<file path="src/rtl/calc_if.sv">
// rtl/calc_if.sv - keypad/display/result bundle between a keypad driver and calc_core
//
// Purpose: groups the key input handshake and all calculator outputs.
// Signals:
//   key_valid    one-cycle key strobe
//   key_code     4-bit key (0-9 digit, a + b - c * d / e = f C)
//   seg_data     eight 5-bit display codes, [4:0] rightmost
//   seg_data_en  digit enables
//   seg_dot_en   decimal-point enables
//   busy         computation in progress
//   result       magnitude of the last result (RW bits)
//   result_neg   sign of the last result
// Modports: master drives keys and observes outputs, slave is the calculator.
interface calc_if #(
    parameter int DIG = 2
);
    localparam int OW = $clog2(10**DIG);
    localparam int RW = 2 * OW;

    logic          key_valid;
    logic [3:0]    key_code;
    logic [39:0]   seg_data;
    logic [7:0]    seg_data_en;
    logic [7:0]    seg_dot_en;
    logic          busy;
    logic [RW-1:0] result;
    logic          result_neg;

    modport master (
        output key_valid, key_code,
        input  seg_data, seg_data_en, seg_dot_en, busy, result, result_neg
    );

    modport slave (
        input  key_valid, key_code,
        output seg_data, seg_data_en, seg_dot_en, busy, result, result_neg
    );
endinterface

</file>
<file path="src/rtl/calc_core.sv">
// rtl/calc_core.sv - keypad calculator core with sequential mul/div and BCD display conversion
//
// Purpose: accepts two decimal operands and an operator from a keypad, computes
// +, -, * (shift-add), / (restoring) and converts the result to BCD (double dabble)
// for an eight-digit display.
// Ports:
//   clk  clock, rising edge
//   rst  asynchronous active-high reset
//   bus  calc_if slave: key_valid/key_code in; seg_data, seg_data_en, seg_dot_en,
//        busy, result, result_neg out
module calc_core #(
    parameter int DIG = 2
) (
    input  logic  clk,
    input  logic  rst,
    calc_if.slave bus
);
    localparam int OW = $clog2(10**DIG);
    localparam int RW = 2 * OW;
    localparam int CW = $clog2(RW + 1);
    localparam int BW = 4 * DIG;
    localparam logic [RW-1:0] MAXV = RW'(10**DIG - 1);

    localparam logic [3:0] K_ADD = 4'ha, K_SUB = 4'hb, K_MUL = 4'hc, K_DIV = 4'hd;
    localparam logic [3:0] K_EQ  = 4'he, K_CLR = 4'hf;
    localparam logic [4:0] C_MINUS = 5'd12, C_E = 5'd15, C_BLANK = 5'd16, C_R = 5'd17;

    typedef enum logic [2:0] {IDLE, A_ENT, OP, B_ENT, CALC, CONV, SHOW, ERR} state_t;

    state_t        state;
    logic [OW-1:0] a, b;
    logic [BW-1:0] a_bcd, b_bcd;   // decimal copies of the operands, for display
    logic [3:0]    op;
    logic [2:0]    count;
    logic [RW-1:0] acc, mcand;
    logic [OW-1:0] mplier, quo, rem;
    logic [CW-1:0] cyc;
    logic [RW-1:0] bin;
    logic [31:0]   bcd;
    logic [39:0]   seg_data;
    logic          busy;
    logic [RW-1:0] result;
    logic          result_neg;

    assign bus.seg_data    = seg_data;
    assign bus.seg_data_en = 8'hFF;
    assign bus.seg_dot_en  = 8'h00;
    assign bus.busy        = busy;
    assign bus.result      = result;
    assign bus.result_neg  = result_neg;

    logic          key_digit, key_op, key_clr;
    logic [OW-1:0] d_ow;
    logic [BW-1:0] d_bcd;

    assign key_digit = bus.key_valid && (bus.key_code <= 4'd9);
    assign key_op    = bus.key_valid && (bus.key_code >= K_ADD) && (bus.key_code <= K_DIV);
    assign key_clr   = bus.key_valid && (bus.key_code == K_CLR);
    assign d_ow      = OW'(bus.key_code);
    assign d_bcd     = BW'(bus.key_code);

    // One step of each sequential algorithm plus the value to commit on CALC exit.
    logic [RW-1:0] acc_nx, calc_val;
    logic [OW:0]   rem_sh;
    logic [OW-1:0] rem_nx, quo_nx;
    logic          calc_neg, calc_last;

    always_comb begin
        acc_nx = acc + (mplier[0] ? mcand : '0);
        rem_sh = {rem, quo[OW-1]};
        if (rem_sh >= {1'b0, b}) begin
            rem_nx = OW'(rem_sh - {1'b0, b});
            quo_nx = {quo[OW-2:0], 1'b1};
        end else begin
            rem_nx = rem_sh[OW-1:0];
            quo_nx = {quo[OW-2:0], 1'b0};
        end
        calc_val = acc_nx;
        calc_neg = 1'b0;
        case (op)
            K_ADD: calc_val = RW'(a) + RW'(b);
            K_SUB: begin
                calc_neg = (a < b);
                calc_val = (a < b) ? RW'(b) - RW'(a) : RW'(a) - RW'(b);
            end
            K_DIV: calc_val = RW'(quo_nx);
            default: ;
        endcase
        calc_last = (op == K_ADD) || (op == K_SUB) || (cyc == CW'(OW - 1));
    end

    // Double dabble: add 3 to every BCD nibble >= 5 before each shift.
    logic [31:0] bcd_adj;
    always_comb begin
        bcd_adj = bcd;
        for (int i = 0; i < 8; i++)
            if (bcd[4*i +: 4] >= 4'd5) bcd_adj[4*i +: 4] = bcd[4*i +: 4] + 4'd3;
    end

    logic [39:0] disp_next;
    int          msd;
    always_comb begin
        disp_next = {8{C_BLANK}};
        msd       = 0;
        case (state)
            A_ENT, OP: begin
                for (int i = 0; i < DIG; i++)
                    if (i < int'(count)) disp_next[5*i +: 5] = {1'b0, a_bcd[4*i +: 4]};
                if (state == OP) disp_next[39:35] = {1'b0, op};
            end
            B_ENT: begin
                for (int i = 0; i < DIG; i++)
                    if (i < int'(count)) disp_next[5*i +: 5] = {1'b0, b_bcd[4*i +: 4]};
            end
            CALC, CONV: disp_next = seg_data;
            SHOW: begin
                for (int i = 0; i < 8; i++)
                    if (bcd[4*i +: 4] != 4'd0) msd = i;
                for (int i = 0; i < 8; i++)
                    if (i <= msd) disp_next[5*i +: 5] = {1'b0, bcd[4*i +: 4]};
                if (result_neg && msd < 7) disp_next[5*(msd+1) +: 5] = C_MINUS;
            end
            ERR: disp_next[14:0] = {C_E, C_R, C_R};
            default: ;
        endcase
    end

    always_ff @(posedge clk or posedge rst) begin
        if (rst) begin
            state <= IDLE;   a <= '0;      b <= '0;     a_bcd <= '0;  b_bcd <= '0;
            op <= '0;        count <= '0;  acc <= '0;   mcand <= '0;  mplier <= '0;
            quo <= '0;       rem <= '0;    cyc <= '0;   bin <= '0;    bcd <= '0;
            seg_data <= {8{C_BLANK}};      busy <= 1'b0;
            result <= '0;    result_neg <= 1'b0;
        end else begin
            seg_data <= disp_next;
            if (key_clr) begin
                // Clear wins in every state, aborting any computation in flight.
                state <= IDLE;   a <= '0;      b <= '0;     a_bcd <= '0;  b_bcd <= '0;
                op <= '0;        count <= '0;  bcd <= '0;   busy <= 1'b0;
                result <= '0;    result_neg <= 1'b0;
            end else begin
                case (state)
                    IDLE, SHOW: begin
                        if (key_digit) begin
                            a <= d_ow;  a_bcd <= d_bcd;  count <= 3'd1;  state <= A_ENT;
                        end else if (state == SHOW && key_op && !result_neg && result <= MAXV) begin
                            // Chain: the shown result becomes operand A.
                            a <= result[OW-1:0];  a_bcd <= bcd[BW-1:0];
                            count <= 3'(DIG);     op <= bus.key_code;  state <= OP;
                        end
                    end
                    A_ENT: begin
                        if (key_digit && count < 3'(DIG)) begin
                            a <= a * OW'(10) + d_ow;  a_bcd <= (a_bcd << 4) | d_bcd;
                            count <= count + 3'd1;
                        end else if (key_op) begin
                            op <= bus.key_code;  state <= OP;
                        end
                    end
                    OP: begin
                        if (key_digit) begin
                            b <= d_ow;  b_bcd <= d_bcd;  count <= 3'd1;  state <= B_ENT;
                        end else if (key_op) begin
                            op <= bus.key_code;
                        end
                    end
                    B_ENT: begin
                        if (key_digit && count < 3'd0 + 3'(DIG)) begin
                            b <= b * OW'(10) + d_ow;  b_bcd <= (b_bcd << 4) | d_bcd;
                            count <= count + 3'd1;
                        end else if (bus.key_valid && bus.key_code == K_EQ) begin
                            acc <= '0;  mcand <= RW'(a);  mplier <= b;
                            quo <= a;   rem <= '0;        cyc <= '0;
                            busy <= 1'b1;  state <= CALC;
                        end
                    end
                    CALC: begin
                        if (op == K_DIV && b == '0) begin
                            busy <= 1'b0;  state <= ERR;
                        end else begin
                            acc <= acc_nx;   mcand <= mcand << 1;  mplier <= mplier >> 1;
                            quo <= quo_nx;   rem <= rem_nx;        cyc <= cyc + 1'b1;
                            if (calc_last) begin
                                result <= calc_val;  result_neg <= calc_neg;
                                bin <= calc_val;     bcd <= '0;
                                cyc <= '0;           state <= CONV;
                            end
                        end
                    end
                    CONV: begin
                        {bcd, bin} <= {bcd_adj, bin} << 1;
                        cyc <= cyc + 1'b1;
                        if (cyc == CW'(RW - 1)) begin
                            busy <= 1'b0;  state <= SHOW;
                        end
                    end
                    default: ;
                endcase
            end
        end
    end
endmodule

</file>
<file path="src/flat_wrapper.sv">
// flat-port wrapper written by rule: the top's interface ports become plain ports
module calc_core_flat 
#(
    parameter int DIG = 2
)
  (clk, rst, bus_key_valid, bus_key_code, bus_seg_data, bus_seg_data_en, bus_seg_dot_en, bus_busy, bus_result, bus_result_neg);
  calc_if #(.DIG(DIG)) bus_i ();
  input  logic clk;
  input  logic rst;
  input wire logic [$bits(bus_i.key_valid)-1:0] bus_key_valid;
  input wire logic [$bits(bus_i.key_code)-1:0] bus_key_code;
  output wire logic [$bits(bus_i.seg_data)-1:0] bus_seg_data;
  output wire logic [$bits(bus_i.seg_data_en)-1:0] bus_seg_data_en;
  output wire logic [$bits(bus_i.seg_dot_en)-1:0] bus_seg_dot_en;
  output wire logic [$bits(bus_i.busy)-1:0] bus_busy;
  output wire logic [$bits(bus_i.result)-1:0] bus_result;
  output wire logic [$bits(bus_i.result_neg)-1:0] bus_result_neg;
  assign bus_i.key_valid = bus_key_valid;
  assign bus_i.key_code = bus_key_code;
  assign bus_seg_data = bus_i.seg_data;
  assign bus_seg_data_en = bus_i.seg_data_en;
  assign bus_seg_dot_en = bus_i.seg_dot_en;
  assign bus_busy = bus_i.busy;
  assign bus_result = bus_i.result;
  assign bus_result_neg = bus_i.result_neg;
  calc_core #(.DIG(DIG)) u_core (.clk(clk), .rst(rst), .bus(bus_i));
endmodule
</file>
<file path="config.mk">
export PLATFORM = asap7
export DESIGN_NAME = calc_core_flat
export DESIGN_NICKNAME = d
export VERILOG_FILES = /design/src/rtl/calc_if.sv /design/src/rtl/calc_core.sv /design/src/flat_wrapper.sv
export SDC_FILE = /design/constraint.sdc
export NUM_CORES = 1
export LEC_CHECK = 0
export BUFFER_PORTS_ARGS = -buffer_cell BUFx3_ASAP7_75t_R
export CAP_MARGIN = 10
export CORE_MARGIN = 0.5
export CORE_UTILIZATION = 62
export CORNER = WC
export CTS_CLUSTER_DIAMETER = 15
export DETAILED_ROUTE_END_ITERATION = 10
export GPL_ROUTABILITY_DRIVEN = 0
export GPL_TIMING_DRIVEN = 0
export HOLD_SLACK_MARGIN = 8.0
export PLACE_DENSITY_LB_ADDON = 0.08
export REMOVE_ABC_BUFFERS = 1
export SYNTH_ARGS = -nofsm -noshare
export SYNTH_HDL_FRONTEND = slang
export SYNTH_SLANG_ARGS = --single-unit
</file>
<file path="constraint.sdc">
# times in ps, capacitances in fF
create_clock -name clk -period 1840 [get_ports clk]
set_input_delay 184 -clock clk [delete_from_list [all_inputs] [get_ports clk]]
set_output_delay 184 -clock clk [all_outputs]
set_load 1 [all_outputs]
</file>
==> reports/qor_table.md, run 1 <==
| Item | This run | Unit |
|:---|:---|:---|
| Run status | completed | - |
| Pre-CTS WS | 875 | ps |
| Hold/Removal Path Class | in2async | - |
| Worst clock skew | 9.87 | ps |
| Critical setup path kind | reg2reg | - |
| Post CTS Setup Buffer Count | 0 | - |
| Number of antenna-violating nets in the routed design | 0 | - |
| Primary flip-flop cell chosen by synthesis mapping | DFFASRHQNx1_ASAP7_75t_R | - |
| Diode insertion count for antenna repair | 0 | - |
| Number of global-route vias before repair | 12,300 | - |
| Fraction of layout instances using a drive strength above 1 | 0.263 | - |
| Filler Cell Count | 1,644 | - |
| Minimum clock period | 985 | ps |
| # setup viols final | 0 | - |
| Via-to-Cell Ratio | 8.12 | - |
| Port Buffer Count | 62 | - |
| Global Route Usage Sum | 0.147 | - |
| Ports | 79 | - |
| Synth-to-Final Area Change | 10.2 | % |
| DRC violation count after routing | 0 | - |
| Vias post-DR | 13,900 | - |
| CTS Root Cell | BUFx4_ASAP7_75t_R | - |
| Final slew viol count | 0 | - |
| Area of the core | 302 | um^2 |
| Final #Nets | 1,599 | - |
| Detailed-placement wirelength estimate | 2.95 | mm |
| Most common cell after layout, fill and taps aside | TIEHIx1_ASAP7_75t_R | - |
| Wire length of the first global-routing pass | 6.45 | mm |
| Count of H-tree levels built during CTS | 4 | - |
| Worst hold-check slack | 67.9 | ps |
| Warning count from the yosys run | 1 | - |
| Period Utilization, post-route | 0.535 | - |
| Initial DRC Count | 387 | - |
| Crit path DAT | 1085 | ps |
| Die X-Extent | 18.6 | um |
| Required time at the worst-slack endpoint | 1940 | ps |
| Die extent in y | 18.6 | um |
| Most frequent cells in the layout | TIEHIx1_ASAP7_75t_R (202), DFFASRHQNx1_ASAP7_75t_R (194), INVx1_ASAP7_75t_R (162) | - |
| Leak pwr | 2260 | nW |
| Number of clock sinks seen by CTS | 194 | - |
| Number of maximum-capacitance constraint violations | 0 | - |
| Unrepaired setup endpoints after global routing | no | - |
| Overall routed net length | 4.11 | mm |
| Tot Pwr | 0.586 | mW |
| Clock insertion delay at the later pin of the skew report | 133 | ps |
| Final hold violation count | 0 | - |
| Endpoint type of the worst setup path | flop | - |
| Initial DRT Pass Iterations | 6 | - |
| Floorplan die area | 344 | um^2 |
| Maximum number of pins on one net before global-route repair | 40 | - |
| CTS Hold Buffers Added | 0 | - |
| Number of instances in the synthesized netlist | 1,400 | - |
| Post-layout utilization of the core | 0.697 | - |
| TritonCTS clock tree | done | - |
| Maximum frequency from static timing analysis | 1020 | MHz |
| Post-synthesis cell area | 191 | um^2 |
| Crit. Startpoint | u_core.state[2] | - |
| Sequential share of the synthesized area | 0.385 | - |
| Max rail drop VDD | 1.10 | mV |
| Worst reg2reg startpoint | u_core.state[2] | - |
| Worst rel slew slack | 0.0700 | - |
| Standard-cell rows | 64 | - |
| Crit-path max FO | 23 | - |
| Kind of launch point of the worst setup path | flop | - |
| Least-Margin Pin Slew | 298 | ps |
| Number of distinct library cells after synthesis | 46 | - |
| Resize count post-CTS | 0 | - |
| Final setup margin | 855 | ps |
| Final global-route overflow total | 0 | - |
| Routed length per instance | 2.40 | um |
| Post-synthesis sequential element count | 194 | - |
| Power per unit of standard cell area | 2780 | mW/mm^2 |
| Setup TNS | 0 | ps |
| Number of buffers between clock root and the deepest sink | 2 | - |
| Total CTS buffers | 17 | - |
| Mean post-synth cell area | 0.136 | um^2 |
| Clock input transition at the sequential cells of the worst setup and hold paths | 30 | ps |
| Initial Utilization | 0.632 | - |
| Synth async-reset ratio | 1.00 | - |
## report_power, final
part | total, mW | switching, mW | leakage [nW] | internal, mW
registers | 0.169 | 0.0469 | 400 | 0.122
logic | 0.339 | 0.169 | 1760 | 0.169
clock network | 0.0779 | 0.0417 | 102 | 0.0362
## registers in the layout, summed over array words and instances, names as in the netlist, 8 cells and up
| register | flops |
|---|---|
| u_core.a_bcd | 8 |
| u_core.mcand | 14 |
| u_core.bcd | 32 |
| u_core.bus.seg_data | 40 |
| u_core.bus.result | 14 |
| u_core.acc | 14 |
| u_core.b_bcd | 8 |
| u_core.bin | 14 |
## per-layer routing
layer | share of wire | vias up | wire length [um] | global-route usage
M4 | 0.13 | 89 | 549 | 0.0308
M3 | 0.51 | 1099 | 2080 | 0.299
M1 | - | 4926 | - | -
M6 | 0.00097 | 0 | 4 | 0
M5 | 0.014 | 4 | 57 | 0.0227
M2 | 0.34 | 7823 | 1420 | 0.369
M7 | 0 | - | 0 | 0
## through the flow
step / instance area, um^2 / std cells
after floorplan: 189 / 1461
after global placement: 198 / 1651
after detailed placement: 203 / 1676
after CTS: 209 / 1708
after global routing: 211 / 1716
final: 211 / 1716
## final timing paths
kind | end | slack, ps | cells after the start
worst max-delay path | u_core.acc[5] | 855 | 11
worst min register to register | u_core.b_bcd[5] | 80 | 1
min in group clk | u_core.b_bcd[5] | 80 | 1
max in group asynchronous | u_core.rem[0] | 1587 | 4
worst max register to register | u_core.acc[5] | 855 | 11
worst min-delay path | u_core.bus.result[13] | 68 | 2
## logic make-up after synthesis
kind of cell / count (synthesis) / share of synthesized area
flops: 194 / 0.385
xor+xnor: 54 / 0.0455
other cells: 2 / 0.000458
compound gates: 466 / 0.284
fa+ha+maj: 39 / 0.0333
simple gates: 327 / 0.154
buf+inv: 318 / 0.0972
## Yosys cell counts, types with 2 or more instances
cell / number / area (um^2)
OAI22x1_ASAP7_75t_R: 66 / 9.62
MAJx2_ASAP7_75t_R: 22 / 2.89
INVx1_ASAP7_75t_R: 164 / 7.17
OA211x2_ASAP7_75t_R: 32 / 3.73
AND4x1_ASAP7_75t_R: 15 / 1.53
FAx1_ASAP7_75t_R: 17 / 3.47
XNOR2x2_ASAP7_75t_R: 41 / 6.58
AND2x2_ASAP7_75t_R: 58 / 5.07
BUFx3_ASAP7_75t_R: 7 / 0.612
BUFx2_ASAP7_75t_R: 138 / 10.1
AO32x1_ASAP7_75t_R: 41 / 4.78
OR3x1_ASAP7_75t_R: 55 / 4.81
INVx2_ASAP7_75t_R: 6 / 0.350
OA222x2_ASAP7_75t_R: 11 / 1.92
XOR2x2_ASAP7_75t_R: 11 / 1.76
XNOR2x1_ASAP7_75t_R: 2 / 0.350
OR4x1_ASAP7_75t_R: 14 / 1.43
NAND3x1_ASAP7_75t_R: 3 / 0.481
OA21x2_ASAP7_75t_R: 50 / 5.10
NOR2x1_ASAP7_75t_R: 38 / 3.32
AO21x1_ASAP7_75t_R: 139 / 12.2
DFFASRHQNx1_ASAP7_75t_R: 194 / 73.5
NAND2x1_ASAP7_75t_R: 80 / 7.00
BUFx6f_ASAP7_75t_R: 2 / 0.292
OA22x2_ASAP7_75t_R: 17 / 2.48
AOI211x1_ASAP7_75t_R: 3 / 0.525
OAI21x1_ASAP7_75t_R: 34 / 3.97
AND3x1_ASAP7_75t_R: 27 / 2.36
AND5x1_ASAP7_75t_R: 4 / 0.467
AO22x1_ASAP7_75t_R: 10 / 1.31
AO211x2_ASAP7_75t_R: 2 / 0.467
AOI22x1_ASAP7_75t_R: 3 / 0.437
AOI21x1_ASAP7_75t_R: 37 / 4.32
OR2x2_ASAP7_75t_R: 31 / 2.71
AO221x1_ASAP7_75t_R: 13 / 1.90
AO31x2_ASAP7_75t_R: 2 / 0.467
AOI221x1_ASAP7_75t_R: 2 / 0.408
## area by class of cell
class | instances | area (um^2) | area share
Inverter | 171 | 7.67 | 0.0364
Timing Repair Buffer | 95 | 11.2 | 0.0533
Sequential cell | 194 | 73.5 | 0.349
Tie cell | 210 | 9.19 | 0.0436
Tap cell | 128 | 3.73 | 0.0177
Multi-Input combinational cell | 886 | 98.8 | 0.469
Clock inverter | 14 | 2.89 | 0.0137
Clock buffer | 18 | 3.54 | 0.0168
## worst max-delay path, cell delays in order, from the launching register on
cell and delay (ps):
DFFASRHQNx1_ASAP7_75t_R 202, INVx1_ASAP7_75t_R 186, AND3x1_ASAP7_75t_R 176, AO21x1_ASAP7_75t_R 71, OR3x1_ASAP7_75t_R 49, NAND2x1_ASAP7_75t_R 46
BUFx6f_ASAP7_75t_R 48, BUFx6f_ASAP7_75t_R 36, INVx2_ASAP7_75t_R 23, BUFx12f_ASAP7_75t_R 35, AO21x1_ASAP7_75t_R 29, AO32x1_ASAP7_75t_R 36
No activity file was read; power rests on OpenSTA's default activity.
==> run 2, diff against run 1 <==
clock period = 1025 ps   (was 1840 ps; I/O delays follow)
==> run 2 against run 1 <==
  * Die area is the same
  * Clock power grew 80%
  * Via count is 0.70% higher
  * Flip-flop and latch count did not move
  * Cell area about the same
  * First-iteration DRC count shrank 7.5%
  * Clock-buffer cell count unchanged
  * Critical endpoint unchanged
  * Largest power group unchanged
==> reports/qor_table.md, run 2 (synthesized netlist as in run 1, its figures left out) <==
| Item | This run | Unit |
|:---|:---|:---|
| Run status | completed | - |
| Synth-to-Final Area Change | 10.3 | % |
| Tot Pwr | 1.05 | mW |
| Instance count after placement with tap cells included | 1,676 | - |
| Routed length on M4 | 553 | um |
| Number of clock sinks seen by CTS | 194 | - |
| Ports | 79 | - |
| Most frequent cells in the layout | TIEHIx1_ASAP7_75t_R (202), DFFASRHQNx1_ASAP7_75t_R (194), INVx1_ASAP7_75t_R (162) | - |
| Global Route Usage Sum | 0.147 | - |
| Max rail drop VDD | 1.97 | mV |
| Hold/Removal Path Class | in2async | - |
| Vias post-DR | 14,000 | - |
| Setup TNS | 0 | ps |
| Clock input transition at the sequential cells of the worst setup and hold paths | 29 | ps |
| Worst hold-check slack | 12.9 | ps |
| Initial Utilization | 0.632 | - |
| Detailed-placement wirelength estimate | 2.95 | mm |
| Leak pwr | 2260 | nW |
| CTS Root Cell | BUFx4_ASAP7_75t_R | - |
| Via-to-Cell Ratio | 8.18 | - |
| Final #Nets | 1,600 | - |
| Initial DRT Pass Iterations | 6 | - |
| Clock insertion delay at the later pin of the skew report | 133 | ps |
| Die extent in y | 18.6 | um |
| Least-Margin Pin Slew | 296 | ps |
| Worst rel slew slack | 0.0756 | - |
| Largest Register | u_core.bus.seg_data | - |
| Crit path DAT | 1080 | ps |
| Maximum number of pins on one net before global-route repair | 40 | - |
| Number of antenna-violating nets in the routed design | 0 | - |
| Largest registers | u_core.bus.seg_data (40), u_core.bcd (32) | - |
| Final setup margin | 45.9 | ps |
| Non-filler instance count after layout | 1,717 | - |
| Crit-path max FO | 23 | - |
| Required time at the worst-slack endpoint | 1126 | ps |
| Unrepaired setup endpoints after global routing | no | - |
| TritonCTS clock tree | done | - |
| Overall routed net length | 4.12 | mm |
| Number of maximum-capacitance constraint violations | 0 | - |
| Worst clock skew | 9.73 | ps |
| Count of H-tree levels built during CTS | 4 | - |
| Fraction of layout instances using a drive strength above 1 | 0.264 | - |
| Wire length of the first global-routing pass | 6.45 | mm |
| Routed length per instance | 2.40 | um |
| Minimum clock period | 979 | ps |
| Standard-cell rows | 64 | - |
| Most common cell after layout, fill and taps aside | TIEHIx1_ASAP7_75t_R | - |
| Power per unit of standard cell area | 4990 | mW/mm^2 |
| Final slew viol count | 0 | - |
| Area of the core | 302 | um^2 |
| Number of cells on the worst reg-to-reg path | 11 | - |
| Port Buffer Count | 62 | - |
| Number of global-route vias before repair | 12,300 | - |
| # setup viols final | 0 | - |
| Initial DRC Count | 358 | - |
| Diode insertion count for antenna repair | 0 | - |
| Max reg flops | 40 | - |
| Maximum frequency from static timing analysis | 1020 | MHz |
| Critical setup path kind | reg2reg | - |
| Period Utilization, post-route | 0.955 | - |
| Final hold violation count | 0 | - |
| Kind of launch point of the worst setup path | flop | - |
| Endpoint type of the worst setup path | flop | - |
| Floorplan die area | 344 | um^2 |
| Pre-CTS WS | 60.0 | ps |
| Total CTS buffers | 17 | - |
| Post-route M2 wirelength | 1.43 | mm |
| Number of buffers between clock root and the deepest sink | 2 | - |
| DRC violation count after routing | 0 | - |
| Final global-route overflow total | 0 | - |
| Die X-Extent | 18.6 | um |
| M3 wire length | 2.08 | mm |
==> run 2: final timing paths <==
kind,from,endpoint,slack [ps]
hold / removal,rst,u_core.bus.result[13],13
hold reg to reg,u_core.b_bcd[5],u_core.b_bcd[5],80
max in group asynchronous,rst,u_core.bus.seg_data[7],829
setup reg to reg,u_core.state[2],u_core.acc[5],46
min in group clk,bus_key_code[0],u_core.a[0],33
setup / recovery,u_core.state[2],u_core.acc[5],46
==> run 2: layout make-up <==
class | instances | area [um^2]
Inverter | 171 | 7.67
Fill cell | 1644 | 91.6
Timing Repair Buffer | 96 | 11.3
Tie cell | 210 | 9.19
Clock buffer | 18 | 3.54
Multi-Input combinational cell | 886 | 98.8
Sequential cell | 194 | 73.5
Clock inverter | 14 | 2.89
Tap cell | 128 | 3.73
==> run 2: worst max-delay path, stage by stage, from the launching register on <==
cell and delay (ps):
DFFASRHQNx1_ASAP7_75t_R 201, INVx1_ASAP7_75t_R 186, AND3x1_ASAP7_75t_R 174, AO21x1_ASAP7_75t_R 70
OR3x1_ASAP7_75t_R 49, NAND2x1_ASAP7_75t_R 45, BUFx6f_ASAP7_75t_R 48, BUFx6f_ASAP7_75t_R 36
INVx2_ASAP7_75t_R 23, BUFx12f_ASAP7_75t_R 36, AO21x1_ASAP7_75t_R 29, AO32x1_ASAP7_75t_R 36
==> run 2: power breakdown <==
part	switching [mW]	leakage, nW	total, mW	internal, mW
Clock	0.0749	102	0.140	0.0650
Sequential	0.0841	400	0.303	0.219
Combinational	0.303	1760	0.607	0.303
Total	0.462	2260	1.05	0.586
==> run 2: timing repair <==
item                                   CTS  global route
gates resized for setup                  0             0
endpoints found under the hold margin   22             0
hold buffers                             1             0
setup buffers                            0             0
==> run 2: metrics by stage <==
stage | utilization | instance area [um^2]
after floorplan | - | 189
after global placement | 0.656 | 198
after detailed placement | 0.672 | 203
after CTS | 0.693 | 210
after global routing | 0.697 | 211
final | 0.697 | 211
==> run 2: metal layers <==
layer  track usage  share of wire  vias up
M7               0              0        -
M6               0              0        0
M4          0.0308           0.13       88
M1               -              -     4928
M5          0.0227          0.014        0
M3           0.299           0.51     1143
M2           0.369           0.35     7879
==> run 3, diff against run 2 <==
CORE_MARGIN = not set   (was 0.5)
==> run 3 against run 2 <==
  * Global-route usage fell by 1.5 points
  * Non-clock buffer count did not move
  * Largest cell class unchanged
  * Critical path depth rose by 6
  * Combinational power barely moved
  * First-iteration DRC count rose by 37%
  * Highest routed layer is now M6
  * Worst setup slack improved by 1.9 ps
==> reports/qor_table.md, run 3 (synthesized netlist as in run 1, its figures left out) <==
| Item | This run | Unit |
|:---|:---|:---|
| Run status | completed | - |
| Floorplan die area | 382 | um^2 |
| Switching share of total power | 0.437 | - |
| Area of the core | 302 | um^2 |
| Diode insertion count for antenna repair | 0 | - |
| Endpoint type of the worst setup path | flop | - |
| CTS Root Cell | BUFx4_ASAP7_75t_R | - |
| Max rail drop VDD | 1.69 | mV |
| Routed length per instance | 2.43 | um |
| Synth-to-Final Area Change | 10.2 | % |
| Crit path DAT | 1072 | ps |
| Total CTS buffers | 17 | - |
| Crit-path max FO | 12 | - |
| Crit. Startpoint | u_core.mplier[0] | - |
| Minimum clock period | 977 | ps |
| Period Utilization, post-route | 0.953 | - |
| TritonCTS clock tree | done | - |
| Crit-path most repeated cell | AO21x1_ASAP7_75t_R | - |
| Clock input transition at the sequential cells of the worst setup and hold paths | 29 | ps |
| Initial DRC Count | 492 | - |
| Final design instance area without fill | 211 | um^2 |
| Leak pwr | 2260 | nW |
| Relative contribution of combinational cells to total power | 0.577 | - |
| Setup TNS | 0 | ps |
| Instance count after placement with tap cells included | 1,676 | - |
| Routed length on M4 | 558 | um |
| Critical path's largest stage delay | 145 | ps |
| Worst-path cell chain | BUFx6f > OR3x1 > FAx1 > INVx1 > OR4x1 > OA221x2 > FAx1 > INVx1 > AO21x1 > AO21x1 > OA211x2 > OAI22x1 > AO32x1 > AO21x1 > XNOR2x2 > OA222x2 > AOI21x1 | - |
| Worst rel slew slack | 0.130 | - |
| Power per unit of standard cell area | 5000 | mW/mm^2 |
| Initial DRT Pass Iterations | 6 | - |
| Switching power summed over all nets | 0.461 | mW |
| Maximum number of pins on one net before global-route repair | 39 | - |
| Share of total power in sequential cells | 0.289 | - |
| Via-to-Cell Ratio | 8.22 | - |
| Most frequent cells in the layout | TIEHIx1_ASAP7_75t_R (202), DFFASRHQNx1_ASAP7_75t_R (194), INVx1_ASAP7_75t_R (162) | - |
| Most common cell after layout, fill and taps aside | TIEHIx1_ASAP7_75t_R | - |
| Vias post-DR | 14,100 | - |
| Reg2reg setup slack | 48 | ps |
| Worst reg2reg startpoint | u_core.mplier[0] | - |
| Fraction of layout instances using a drive strength above 1 | 0.264 | - |
| Cell area after placement | 203 | um^2 |
| Least-Margin Pin Slew | 278 | ps |
| Number of clock sinks seen by CTS | 194 | - |
| Internal Power | 0.590 | mW |
| DRC violation count after routing | 0 | - |
| Largest registers | u_core.bus.seg_data (40), u_core.bcd (32) | - |
| Slowest cell on crit path | DFFASRHQNx1_ASAP7_75t_R | - |
| Number of global-route vias before repair | 12,100 | - |
| Final hold violation count | 0 | - |
| Relative contribution of the clock network to total power | 0.134 | - |
| Global Route Usage Sum | 0.131 | - |
| Worst clock skew | 10.1 | ps |
| Required time at the worst-slack endpoint | 1120 | ps |
| Number of antenna-violating nets in the routed design | 0 | - |
| Die extent in y | 19.6 | um |
| Initial Utilization | 0.632 | - |
| Kind of launch point of the worst setup path | flop | - |
| Critical setup path kind | reg2reg | - |
| Largest Register | u_core.bus.seg_data | - |
| Port Buffer Count | 62 | - |
| Resize count post-CTS | 0 | - |
| Count of H-tree levels built during CTS | 4 | - |
| Post-layout utilization of the core | 0.696 | - |
| Number of cells on the worst reg-to-reg path | 17 | - |
| Final #Nets | 1,600 | - |
| Ports | 79 | - |
| Number of maximum-capacitance constraint violations | 0 | - |
| Non-filler instance count after layout | 1,717 | - |
| Wire length of the first global-routing pass | 6.52 | mm |
| Post-route M2 wirelength | 1.46 | mm |
| Post CTS Setup Buffer Count | 0 | - |
| M3 wire length | 2.08 | mm |
| Unrepaired setup endpoints after global routing | no | - |
| Clock insertion delay at the later pin of the skew report | 131 | ps |
| Hold/Removal Path Class | in2async | - |
| Worst R2R End | u_core.bin[13] | - |
| Detailed-placement wirelength estimate | 3.00 | mm |
| Final slew viol count | 0 | - |
| Tot Pwr | 1.05 | mW |
| Number of buffers between clock root and the deepest sink | 2 | - |
| CTS Hold Buffers Added | 1 | - |
| # setup viols final | 0 | - |
| Max reg flops | 40 | - |
| Maximum frequency from static timing analysis | 1020 | MHz |
| Overall routed net length | 4.17 | mm |
| Standard-cell rows | 64 | - |
| Die X-Extent | 19.6 | um |
| Final global-route overflow total | 0 | - |
run 3: how the worst max path moves through the flow:
stage | endpoint | cells past startpoint
floorplan | u_core.acc[5] | 7
global placement | u_core.acc[5] | 7
detailed placement | u_core.bin[13] | 17
CTS | u_core.bin[13] | 17
global route | u_core.bin[13] | 17
finish | u_core.bin[13] | 17
run 3: stage by stage:
stage	worst slack, ps	hold slack [ps]
CTS	50.2	13.7
global placement	-666	80.3
detailed placement	55.9	82.6
floorplan	-319	78.0
global route	11.6	10.4
finish	47.8	14.2
run 3: worst max-delay path: cells and delay by family, from the launching register on:
kind / cells / cell delay [ps]
AOI/OAI and AO/OA: 9 / 368
xor gates and xnor gates: 1 / 64
adders and majority gates: 2 / 105
buffers and inverters: 3 / 137
DFF: 1 / 145
and+or+nand+nor: 2 / 119
run 3: per-layer routing:
metal	vias to the layer above	track usage	share of wire
M7	-	0	0
M4	73	0.0256	0.13
M1	4929	-	-
M2	7856	0.333	0.35
M3	1243	0.265	0.50
M5	5	0.0200	0.013
M6	0	0	0.0017
run 3: layout make-up:
cell class                      count  area (um^2)
Clock buffer                       20         3.89
Clock inverter                     12         2.41
Fill cell                        1587         91.8
Inverter                          171         7.67
Multi-Input combinational cell    886         98.8
Sequential cell                   194         73.5
Tap cell                          128         3.73
Tie cell                          210         9.19
Timing Repair Buffer               96         11.3
run 3: power groups by stage:
stage	Combinational [mW]	Clock, mW	Sequential [mW]
after floorplan	0.490	0	0.294
after global placement	0.567	0	0.312
after detailed placement	0.593	0	0.309
after CTS	0.595	0.142	0.306
after global routing	0.632	0.149	0.308
final	0.608	0.141	0.304
